<file path="config.mk">
export PLATFORM = asap7
export DESIGN_NAME = output_port_tx_flat
export DESIGN_NICKNAME = d
export VERILOG_FILES = /design/src/rtl/output_port_tx_if.sv /design/src/rtl/output_port_tx.sv /design/src/flat_wrapper.sv
export SDC_FILE = /design/constraint.sdc
export NUM_CORES = 1
export LEC_CHECK = 0
export BUFFER_PORTS_ARGS = -buffer_cell BUFx2_ASAP7_75t_R
export CORE_MARGIN = 2.5
export CORE_UTILIZATION = 40
export CORNER = TC
export CTS_CLUSTER_SIZE = 24
export DETAILED_ROUTE_END_ITERATION = 12
export GPL_ROUTABILITY_DRIVEN = 1
export PLACE_DENSITY = 0.62
export SETUP_SLACK_MARGIN = 2.0
export SLEW_MARGIN = 20
export SYNTH_ARGS = -nofsm -noshare
export SYNTH_HDL_FRONTEND = slang
export SYNTH_SLANG_ARGS = --single-unit
</file>
<file path="constraint.sdc">
# times in ps, capacitances in fF
create_clock -name clk -period 470 [get_ports clk]
set_input_delay 23.5 -clock clk [delete_from_list [all_inputs] [get_ports clk]]
set_output_delay 23.5 -clock clk [all_outputs]
set_load 0.5 [all_outputs]
</file>
<file path="src/rtl/output_port_tx_if.sv">
// Crossbar-to-link bundle for the credit-based transmit port.
// The master side is the crossbar/link partner; the slave side is the port itself.
interface output_port_tx_if #(
    parameter int FW = 64,
    parameter int B  = 4
);
    logic          flit_in_wr;
    logic [FW-1:0] flit_in;
    logic          port_avail;
    logic          flit_out_wr;
    logic [FW-1:0] flit_out;
    logic          flit_rel_in;
    logic [B:0]    credit_cnt;
    logic          err;

    modport master (
        output flit_in_wr, flit_in, flit_rel_in,
        input  port_avail, flit_out_wr, flit_out, credit_cnt, err
    );

    modport slave (
        input  flit_in_wr, flit_in, flit_rel_in,
        output port_avail, flit_out_wr, flit_out, credit_cnt, err
    );
endinterface

</file>
<file path="src/rtl/output_port_tx.sv">
// Credit-based link transmitter with a 2^LB-entry local FIFO; push-to-link latency 1 cycle.
// Backpressure: port_avail drops when the FIFO will be full; writes while full are dropped and flag err.
module output_port_tx #(
    parameter int FW = 64,
    parameter int B  = 4,
    parameter int LB = 2
) (
    input  logic              clk,
    input  logic              rst,
    output_port_tx_if.slave   bus
);
    localparam int         DEPTH   = 1 << LB;
    localparam logic [LB:0] DEPTH_C = (LB+1)'(DEPTH);
    localparam logic [B:0]  CMAX    = (B+1)'(1 << B);

    logic [FW-1:0] mem [DEPTH];
    logic [LB-1:0] wr_ptr;
    logic [LB-1:0] rd_ptr;
    logic [LB:0]   occ;
    logic [LB:0]   occ_next;
    logic [B:0]    credit;
    logic [B:0]    credit_next;
    logic          push;
    logic          pop;
    logic          drop;
    logic          ovf;
    logic          err_q;
    logic          avail_q;
    logic          out_wr_q;
    logic [FW-1:0] out_q;

    always_comb begin
        pop  = (occ != '0) && (credit != '0);
        push = bus.flit_in_wr && ((occ < DEPTH_C) || pop);
        drop = bus.flit_in_wr && !push;

        occ_next = occ;
        case ({push, pop})
            2'b10:   occ_next = occ + 1'b1;
            2'b01:   occ_next = occ - 1'b1;
            default: occ_next = occ;
        endcase

        // A release with no pop against a full credit count means downstream returned more than it held.
        credit_next = credit;
        ovf         = 1'b0;
        case ({pop, bus.flit_rel_in})
            2'b10: credit_next = credit - 1'b1;
            2'b01: begin
                if (credit == CMAX) ovf = 1'b1;
                else                credit_next = credit + 1'b1;
            end
            default: credit_next = credit;
        endcase
    end

    always_ff @(posedge clk) begin
        if (rst) begin
            wr_ptr   <= '0;
            rd_ptr   <= '0;
            occ      <= '0;
            credit   <= CMAX;
            err_q    <= 1'b0;
            avail_q  <= 1'b1;
            out_wr_q <= 1'b0;
            out_q    <= '0;
        end else begin
            occ      <= occ_next;
            credit   <= credit_next;
            avail_q  <= (occ_next < DEPTH_C);
            out_wr_q <= pop;
            if (drop || ovf) err_q <= 1'b1;
            if (push) wr_ptr <= wr_ptr + 1'b1;
            if (pop) begin
                rd_ptr <= rd_ptr + 1'b1;
                out_q  <= mem[rd_ptr];
            end
        end
    end

    // Storage needs no reset; pointers define validity.
    always_ff @(posedge clk) begin
        if (!rst && push) mem[wr_ptr] <= bus.flit_in;
    end

    assign bus.port_avail  = avail_q;
    assign bus.flit_out_wr = out_wr_q;
    assign bus.flit_out    = out_q;
    assign bus.credit_cnt  = credit;
    assign bus.err         = err_q;
endmodule

</file>
<file path="src/flat_wrapper.sv">
// flat-port wrapper written by rule: the top's interface ports become plain ports
module output_port_tx_flat 
#(
    parameter int FW = 64,
    parameter int B  = 4,
    parameter int LB = 2
)
  (clk, rst, bus_flit_in_wr, bus_flit_in, bus_flit_rel_in, bus_port_avail, bus_flit_out_wr, bus_flit_out, bus_credit_cnt, bus_err);
  output_port_tx_if #(.FW(FW), .B(B)) bus_i ();
  input  logic clk;
  input  logic rst;
  input wire logic [$bits(bus_i.flit_in_wr)-1:0] bus_flit_in_wr;
  input wire logic [$bits(bus_i.flit_in)-1:0] bus_flit_in;
  input wire logic [$bits(bus_i.flit_rel_in)-1:0] bus_flit_rel_in;
  output wire logic [$bits(bus_i.port_avail)-1:0] bus_port_avail;
  output wire logic [$bits(bus_i.flit_out_wr)-1:0] bus_flit_out_wr;
  output wire logic [$bits(bus_i.flit_out)-1:0] bus_flit_out;
  output wire logic [$bits(bus_i.credit_cnt)-1:0] bus_credit_cnt;
  output wire logic [$bits(bus_i.err)-1:0] bus_err;
  assign bus_i.flit_in_wr = bus_flit_in_wr;
  assign bus_i.flit_in = bus_flit_in;
  assign bus_i.flit_rel_in = bus_flit_rel_in;
  assign bus_port_avail = bus_i.port_avail;
  assign bus_flit_out_wr = bus_i.flit_out_wr;
  assign bus_flit_out = bus_i.flit_out;
  assign bus_credit_cnt = bus_i.credit_cnt;
  assign bus_err = bus_i.err;
  output_port_tx #(.FW(FW), .B(B), .LB(LB)) u_core (.clk(clk), .rst(rst), .bus(bus_i));
endmodule
</file>
==> flow_summary.ini, run 1 <==
[synth]
ys_seq_area_share_pct = 45.99
synthFlopType = DFFHQNx1
netlist_top_cells_area = DFFHQNx1, AO21x1, OA211x2, NAND2x1, NOR2x1
synth_top_cell_by_area = DFFHQNx1
synth_warnings = 1
synth_fp_nets = 1648
synth.most_common_cell = DFFHQNx1
synthTopCellsByCount = DFFHQNx1, AO21x1, INVx1
synthCells = 1579
syn-cell-area_um2 = 212.4
synth_seq_cells = 335
synth.top_cell.area_share_pct = 45.99
synth_async_sr_flop_share_pct = 0
synth_cell_type_count = 30
syn_avg_cell_area_um2 = 0.1345

[place]
place.gp.congestion = 0.5290
placed_cells = 1772
dpl.hpwl_mm = 2.793
numPortBuffers = 139
dp_slack_ps = 104.3
placed_area_um2 = 219.1

[floorplan]
start_util_pct = 40.71
die_x_um = 28.04
core_um2 = 521.7
dieArea_um2 = 786.4
fp.dieH_um = 28.04
row_count = 84
ios = 140

[global_routing]
grt_first_pass_wirelength_mm = 7.425
grt_overflow_total = 0
grt_max_degree = 193
grt_pass1_vias = 13889
grt_usage_pct = 7.071

[routing]
routedWlPerCell_um = 2.307
routed_wl_mm = 4.783
drtIter0Drc = 310
drc = 0
antenna_left = 0
vias = 15084
wl_m2_mm = 2.063
m4WireLength_um = 379
routed-wl-m3_mm = 2.212
dr.pass1.iters = 4
vias_per_cell = 7.276

[layout]
num_antenna_cells = 0
drive_above_1_share_pct = 39.27
fillCellCount = 2611
fin_area_um2 = 248.1
fin_util_pct = 47.56
area_growth_pct = 16.82
multi_input_area_um2 = 96.87
area.sequential_um2 = 97.76
fin_nets = 1961
stdcell_count = 2073

[cts]
clock_sinks = 335
insertion_delay_ps = 93
cts_max_level = 1
cts_buffer_depth = 3
cts_buffers = 20
clk_pin_slew_worst_paths_ps = 19
cts_tree = done
postCtsSetupRepairBufs = 0
cts-root-buf = BUFx8

[timing]
setup_viol = 0
skew_ps = 11.75
worst_pin_slew_ps = 228.7
finalCritPeriodShare_pct = 87.79
timing.slew.headroom_pct = 28.53
fin_crit_ps = 412.6
rsz0062_at_grt = no
drv_slew = 0
setup_tns_ps = 0
fmax_mhz = 2423
timing.final.hold_violations = 0
setup_ws_ps = 57.37

[critical_path]
slowest_stage = DFFHQNx1
crit_required_ps = 544
cp_num_buf_inv = 2
path_class = flop to flop
crit_fanout = 68
cp.arrival_ps = 487
crit_chain = AND5x2 -> AOI211x1 -> AND3x1 -> BUFx6f -> NOR2x1 -> AO21x1 -> BUFx2
start_kind = flop
critical-path-top-delay-family = simple AND/OR/NAND/NOR gates
cp-end-kind = flop
critical-path-max-stage-delay_ps = 83

[pwr]
ir_worst_vdd_v = 0.003349
clkPwrFrac_pct = 22.1
p_per_area_nw_per_um2 = 12400
internal_power_uw = 2205
combPwrFrac_pct = 32.0
p_switching_uw = 871.8
p_leak_uw = 0.2099
seqPwrFrac_pct = 45.9
swShare_pct = 28.33

[run]
drv_cap = 0

[hold_path]
hp-class = input port to flop

[outcome]
outcome = finished clean
## area by class of cell
type,count,share of cell area (%)
Sequential cell,335,39.40
Multi-Input combinational cell,961,39.04
Timing Repair Buffer,428,13.40
Clock buffer,31,3.338
Inverter,146,2.597
Tap cell,168,1.974
Clock inverter,4,0.2468
## layout by cell type, fill, tap and decap left out, drive strengths merged
cell type / synthesis / layout
INV: 146 / 149
AOI211: 65 / 65
OA211: 130 / 130
BUF: 137 / 459
AOI22: 1 / 1
FA: 1 / 1
CKINVDC: 0 / 1
NOR2: 131 / 131
OR5: 4 / 4
AND5: 2 / 2
OR3: 69 / 69
NOR3: 1 / 1
OR4: 2 / 2
OA21: 68 / 68
AOI21: 2 / 2
DFFHQN: 335 / 335
AO21: 195 / 195
AND4: 64 / 64
OAI21: 2 / 2
AO32: 1 / 1
NAND2: 134 / 134
AND3: 6 / 6
NAND3: 1 / 1
AO221: 2 / 2
OR2: 1 / 1
XNOR2: 6 / 6
AND2: 73 / 73
## power by group through the flow
| stage | sequential (µW) | combinational [µW] | clock [µW] |
|---|---|---|---|
| after global placement | 1440 | 901 | 0 |
| after detailed placement | 1440 | 906 | 0 |
| final | 1410 | 986 | 679 |
| after floorplan | 1430 | 769 | 0 |
| after CTS | 1410 | 987 | 689 |
| after global routing | 1420 | 1040 | 712 |
## per-stage QoR
step,power (µW),hold slack (ps)
6_report,3077,6.859
3_3_place_gp,2342,48.56
4_1_cts,3091,3.823
3_5_place_dp,2349,48.66
2_1_floorplan,2194,18.21
5_1_grt,3181,2.939
## registers in the layout, indices dropped and copies added (netlist names)
name	flops
u_core.bus.flit_out	64
u_core.rd_ptr	2
u_core.bus.err	1
u_core.occ	3
u_core.bus.port_avail	1
u_core.bus.flit_out_wr	1
u_core.bus.credit_cnt	5
u_core.mem	256
u_core.wr_ptr	2
## what timing repair did
item / 4_1_cts / 5_1_grt
hold buffers: 264 / 0
resized for setup: 0 / 0
hold endpoints to repair: 262 / 0
## layer usage
layer  part of all wire [%]  vias up  GRT usage (%)
M1                        -     5984              -
M2                       43     8311          17.29
M3                       46      685          13.96
M4                      7.9      104          1.758
M5                      2.7        0          1.180
M6                        0        0              0
M7                        0        -              0
## cell families (layout without fill, tap and decap cells)
| logic type | Yosys count | in the layout | synth area share, % |
|---|---|---|---|
| flip-flops | 335 | 335 | 45.99 |
| AO/OA/AOI/OAI | 466 | 466 | 24.27 |
| AND/OR/NAND/NOR | 488 | 488 | 20.79 |
| XOR/XNOR | 6 | 6 | 0.4530 |
| buffers and inverters | 283 | 609 | 8.402 |
| adder cells (fa/ha/maj) | 1 | 1 | 0.09610 |
## tightest hold or removal path: cells and delay by family
family	cells	cell delay, ps
AO/OA/AOI/OAI	1	21
buffers and inverters	4	69
## final timing paths
check,startpoint,to,slack [ps],depth (start not counted)
max,u_core.bus.credit_cnt[1],u_core.mem[1][29],57,7
min,bus_flit_in[4],u_core.mem[0][4],7,5
max reg2reg,u_core.bus.credit_cnt[1],u_core.mem[1][29],57,7
min reg2reg,u_core.mem[2][38],u_core.mem[2][38],65,2
No activity file was read; power rests on OpenSTA's default activity.
==> run 2, diff against run 1 <==
==> constraint.sdc (replaced) <==
# times in ps, capacitances in fF
create_clock -name clk -period 475 [get_ports clk]
set_input_delay 23.75 -clock clk [delete_from_list [all_inputs] [get_ports clk]]
set_output_delay 23.75 -clock clk [all_outputs]
set_load 0.5 [all_outputs]
==> flow_summary.ini, run 2 (same netlist as run 1, synthesis figures left out) <==
[timing]
timing.final.hold_violations = 0
fmax_mhz = 2565
worst_pin_slew_ps = 200.3
timing.slew.headroom_pct = 37.39
fin_crit_ps = 389.9
setup_ws_ps = 85.13
finalCritPeriodShare_pct = 82.08
skew_ps = 9.768
setup_viol = 0
setup_tns_ps = 0
drv_slew = 0
rsz0062_at_grt = no

[pwr]
p_switching_uw = 860.5
combPwrFrac_pct = 32.4
p_per_area_nw_per_um2 = 12140
swShare_pct = 28.62
p_leak_uw = 0.2089
internal_power_uw = 2146
seqPwrFrac_pct = 46.4
ir_worst_vdd_v = 0.003185
clkPwrFrac_pct = 21.2

[layout]
top_register = u_core.mem
drive_above_1_share_pct = 39.33
num_antenna_cells = 0
final_common_cell = BUFx2
final_cell_mix = BUFx2, DFFHQNx1, AO21x1
fin_nets = 1962
fin_area_um2 = 247.7
largest_reg_flops = 256
area_growth_pct = 16.64

[place]
dp_slack_ps = 111.3
place.gp.congestion = 0.5232
placed_area_um2 = 218.9
numPortBuffers = 139
dpl.hpwl_mm = 2.799

[critical_path]
crit_fanout = 34
cp-end-kind = flop
cp.arrival_ps = 469
start_kind = flop
r2r-start = u_core.bus.credit_cnt[1]
path_class = flop to flop
cp-startpoint = u_core.bus.credit_cnt[1]
crit_required_ps = 554

[global_routing]
grt_pass1_vias = 13842
grt_max_degree = 144
grt_usage_pct = 7.027
grt_first_pass_wirelength_mm = 7.414
grt_overflow_total = 0

[routing]
vias = 14937
wl_m2_mm = 2.060
antenna_left = 0
routed-wl-m3_mm = 2.161
vias_per_cell = 7.199
routedWlPerCell_um = 2.283
dr.pass1.iters = 4
m4WireLength_um = 388
topRoutingLayerUsed = M5
routed_wl_mm = 4.737
drtIter0Drc = 425
drc = 0

[floorplan]
fp.dieH_um = 28.04
die_x_um = 28.04
dieArea_um2 = 786.4
ios = 140
start_util_pct = 40.71
row_count = 84
core_um2 = 521.7

[run]
drv_cap = 0

[cts]
cts_buffers = 20
cts_tree = done
cts-root-buf = BUFx8
postCtsSetupRepairBufs = 0
clk_pin_slew_worst_paths_ps = 17
insertion_delay_ps = 92
cts_buffer_depth = 3
cts_max_level = 1
clock_sinks = 335

[hold_path]
hp-class = input port to flop
min-delay-start = bus_flit_in[19]

[outcome]
outcome = finished clean
## run 2: critical path, stage by stage (launching register included)
cell and delay (ps):
DFFHQNx1 83, AND5x2 70, AOI211x1 38, AND3x1 56
BUFx6f 42, NOR2x1 21, AO21x1 20, BUFx2 18
## run 2: final timing paths
check	to	slack (ps)	cells past startpoint
max	u_core.mem[0][5]	85	7
min	u_core.mem[1][19]	8	5
max reg2reg	u_core.mem[0][5]	85	7
min reg2reg	u_core.mem[2][35]	65	2
## run 2: cell type report
| type | count | area [µm²] |
|---|---|---|
| Clock buffer | 31 | 7.655 |
| Timing Repair Buffer | 429 | 33.48 |
| Tap cell | 168 | 4.899 |
| Sequential cell | 335 | 97.76 |
| Multi-Input combinational cell | 961 | 96.87 |
| Clock inverter | 5 | 0.6415 |
| Fill cell | 2645 | 274.0 |
| Inverter | 146 | 6.444 |
## run 2: what timing repair did
action,CTS,global route
resized for setup,0,0
hold buffers,263,0
hold endpoints to repair,262,0
setup endpoints to repair,0,0
## run 2: per-stage QoR
step	hold WS [ps]	utilization, %	total power (µW)	instances
CTS	4.280	47.22	3018	2071
global placement	48.52	41.95	2314	1772
global route	4.539	47.48	3109	2075
floorplan	18.46	-	2171	1579
detailed placement	48.99	41.95	2321	1772
finish	8.036	47.48	3007	2075
## run 2: power by group through the flow
stage | logic [µW] | registers [µW] | clock network [µW]
floorplan | 761 | 1410 | 0
global placement | 891 | 1420 | 0
detailed placement | 897 | 1420 | 0
CTS | 975 | 1400 | 646
global route | 1030 | 1410 | 669
finish | 975 | 1390 | 638
## run 2: routing by layer
metal  track usage [%]  vias to the layer above
M4               1.826                      101
M6                   0                        0
M7                   0                        -
M3               13.53                      676
M2               17.51                     8172
M5               1.200                        0
M1                   -                     5988
==> run 3, diff against run 2 <==
--- a/config.mk
+++ b/config.mk
@@ -5,6 +5,7 @@
 export SDC_FILE = /design/constraint.sdc
 export NUM_CORES = 1
 export LEC_CHECK = 0
+export ABC_AREA = 1
 export BUFFER_PORTS_ARGS = -buffer_cell BUFx2_ASAP7_75t_R
 export CORE_MARGIN = 2.5
 export CORE_UTILIZATION = 40
@@ -12,7 +13,7 @@
 export CTS_CLUSTER_SIZE = 24
 export DETAILED_ROUTE_END_ITERATION = 12
 export GPL_ROUTABILITY_DRIVEN = 1
-export PLACE_DENSITY = 0.62
+export PLACE_DENSITY = 0.64
 export SETUP_SLACK_MARGIN = 2.0
 export SLEW_MARGIN = 20
 export SYNTH_ARGS = -nofsm -noshare
==> constraint.sdc (replaced) <==
# times in ps, capacitances in fF
create_clock -name clk -period 320 [get_ports clk]
set_input_delay 16 -clock clk [delete_from_list [all_inputs] [get_ports clk]]
set_output_delay 16 -clock clk [all_outputs]
set_load 0.5 [all_outputs]
==> flow_summary.ini, run 3 <==
[synth]
synth_cell_type_count = 28
netlist_top_cells_area = DFFHQNx1, OA21x2, NAND2x1, AO21x1, BUFx12f
synth_fp_nets = 1678
synth_seq_cells = 335
syn-cell-area_um2 = 215.9
ys_seq_area_share_pct = 45.25
synth_warnings = 1
synth_top_cell_by_area = DFFHQNx1
synthFlopType = DFFHQNx1
syn_avg_cell_area_um2 = 0.1342
synthTopCellsByCount = OA21x2, DFFHQNx1, NAND2x1
synth.most_common_cell = OA21x2
synthCells = 1609
synth_async_sr_flop_share_pct = 0
synth.top_cell.area_share_pct = 45.25

[routing]
dr.pass1.iters = 4
antenna_left = 0
vias = 15177
drtIter0Drc = 198
drc = 0
routedWlPerCell_um = 2.294
routed_wl_mm = 4.876
vias_per_cell = 7.139

[place]
dpl.hpwl_mm = 2.929
numPortBuffers = 139
place.gp.congestion = 0.5325

[timing]
fmax_mhz = 3209
setup_viol = 0
timing.final.hold_violations = 0
fin_crit_ps = 311.6
finalCritPeriodShare_pct = 97.37
skew_ps = 8.802
timing.hold.ws_ps = 2.173
worst_pin_slew_ps = 177.5
timing.slew.headroom_pct = 44.55
rsz0062_at_grt = yes
drv_slew = 0
setup_tns_ps = 0

[global_routing]
grt_overflow_total = 0
grt_max_degree = 66
grt_pass1_vias = 13720
grt_usage_pct = 7.011
grt_first_pass_wirelength_mm = 7.372

[pwr]
p_per_area_nw_per_um2 = 22140
combPwrFrac_pct = 41.8
p_switching_uw = 1779
seqPwrFrac_pct = 40.3
internal_power_uw = 3809
ir_worst_vdd_v = 0.006245
clkPwrFrac_pct = 17.9
swShare_pct = 31.83
p_leak_uw = 0.2258

[critical_path]
r2r-start = u_core.bus.credit_cnt[0]
crit_fanout = 40
cp-end-kind = flop
cp-endpoint = u_core.mem[2][30]
start_kind = flop
cp.arrival_ps = 385
path_class = flop to flop
crit_required_ps = 394
reg2reg_to = u_core.mem[2][30]
r2r_cells = 8
cp-startpoint = u_core.bus.credit_cnt[0]
rrSetupSlack_ps = 8

[cts]
cts_buffers = 20
cts_tree = done
insertion_delay_ps = 91
cts_buffer_depth = 3
cts_max_level = 1
cts-root-buf = BUFx8
clk_pin_slew_worst_paths_ps = 21
clock_sinks = 335

[floorplan]
die_x_um = 28.23
row_count = 85
fp.dieH_um = 28.23
core_um2 = 531.7
dieArea_um2 = 797.0
ios = 140
start_util_pct = 40.61

[layout]
top_register = u_core.mem
final_cell_mix = BUFx2, OA21x2, DFFHQNx1
num_antenna_cells = 0
drive_above_1_share_pct = 45.71
final_common_cell = BUFx2
largest_reg_flops = 256
area_growth_pct = 16.91
fin_nets = 2011
area.sequential_um2 = 97.73
multi_input_area_um2 = 99.36
fillCellCount = 2642

[outcome]
outcome = finished clean

[hold_path]
hp-class = input port to flop

[run]
drv_cap = 0
-- run 3: cell types whose count changed in the layout (fill, tap and decap cells not counted), moves of 64 or more --
cell | before | now
NOR2x1 | 131 | 10
AND4x1 | 64 | 0
AOI211x1 | 65 | 0
NAND2x1 | 134 | 322
OR3x1 | 69 | 2
OA211x2 | 130 | 0
OA21x2 | 68 | 358
-- run 3: cells by family (layout without fill, tap and decap cells) --
family	count (synthesis)	in the layout	synth area share (%)
compound gates	604	604	28.02
flops	335	335	45.25
buf+inv	241	588	8.948
simple gates	428	428	17.69
fa+ha+maj	1	1	0.09454
-- run 3: final cells by class --
cell class                 instances  share of cell area [%]
multi-input combinational       1033                   39.37
sequential                       335                   38.72
timing repair buffer             435                   14.37
clock buffer                      32                   3.345
inverter                         117                   2.114
tap                              170                   1.964
clock inverter                     4                  0.1271
-- run 3: worst min path at each step --
stage | end | from | slack (ps) | cells past startpoint
5_1_grt | u_core.mem[0][37] | bus_flit_in[37] | 0.07 | 5
3_5_place_dp | u_core.mem[0][45] | bus_flit_in[45] | 48 | 2
6_report | u_core.mem[3][33] | bus_flit_in[33] | 2 | 5
4_1_cts | u_core.mem[2][52] | bus_flit_in[52] | 0.2 | 5
2_1_floorplan | u_core.mem[0][0] | bus_flit_in[0] | 27 | 1
3_3_place_gp | u_core.mem[2][45] | bus_flit_in[45] | 49 | 2
-- run 3: layer usage --
| layer | wire length [µm] | global-route usage, % | share of wire [%] |
|---|---|---|---|
| M5 | 137 | 1.406 | 2.8 |
| M2 | 2082 | 17.06 | 43 |
| M3 | 2272 | 13.90 | 47 |
| M6 | 0 | 0 | 0 |
| M7 | 0 | 0 | 0 |
| M4 | 384 | 1.568 | 7.9 |
-- run 3: critical path, stage by stage, from the launching register on --
cell	delay, ps
DFFHQNx1	62
NAND2x2	25
NOR3x1	21
AO21x2	39
NOR2x2	20
NAND2x2	18
BUFx6f	31
NAND2x1	26
OA21x2	25
-- run 3: power groups by stage --
stage / logic (µW) / registers, µW / clock network, µW
after floorplan: 1870 / 2270 / 0
after global placement: 2200 / 2290 / 0
after detailed placement: 2220 / 2290 / 0
after CTS: 2320 / 2250 / 1010
after global routing: 2450 / 2270 / 1050
final: 2330 / 2250 / 1000
-- run 3: repair_timing --
action                     4_1_cts  5_1_grt
hold buffers                   234        1
pin swaps                        0        9
setup buffers                    1        9
setup endpoints to repair       13      137
hold endpoints to repair       267        1
resized for setup                1       20
gates cloned                     1        2
-- run 3: per-stage QoR --
stage	setup WS [ps]	cells	utilization (%)	power, µW	cell area [µm²]
6_report	8.415	2126	47.48	5587	252.4
5_1_grt	-0.1693	2126	47.48	5774	252.4
4_1_cts	6.370	2114	46.98	5585	249.8
3_5_place_dp	0.5644	1842	42.09	4511	223.8
3_3_place_gp	4.236	1842	42.09	4496	223.8
2_1_floorplan	-3.195	1609	-	4139	216.0
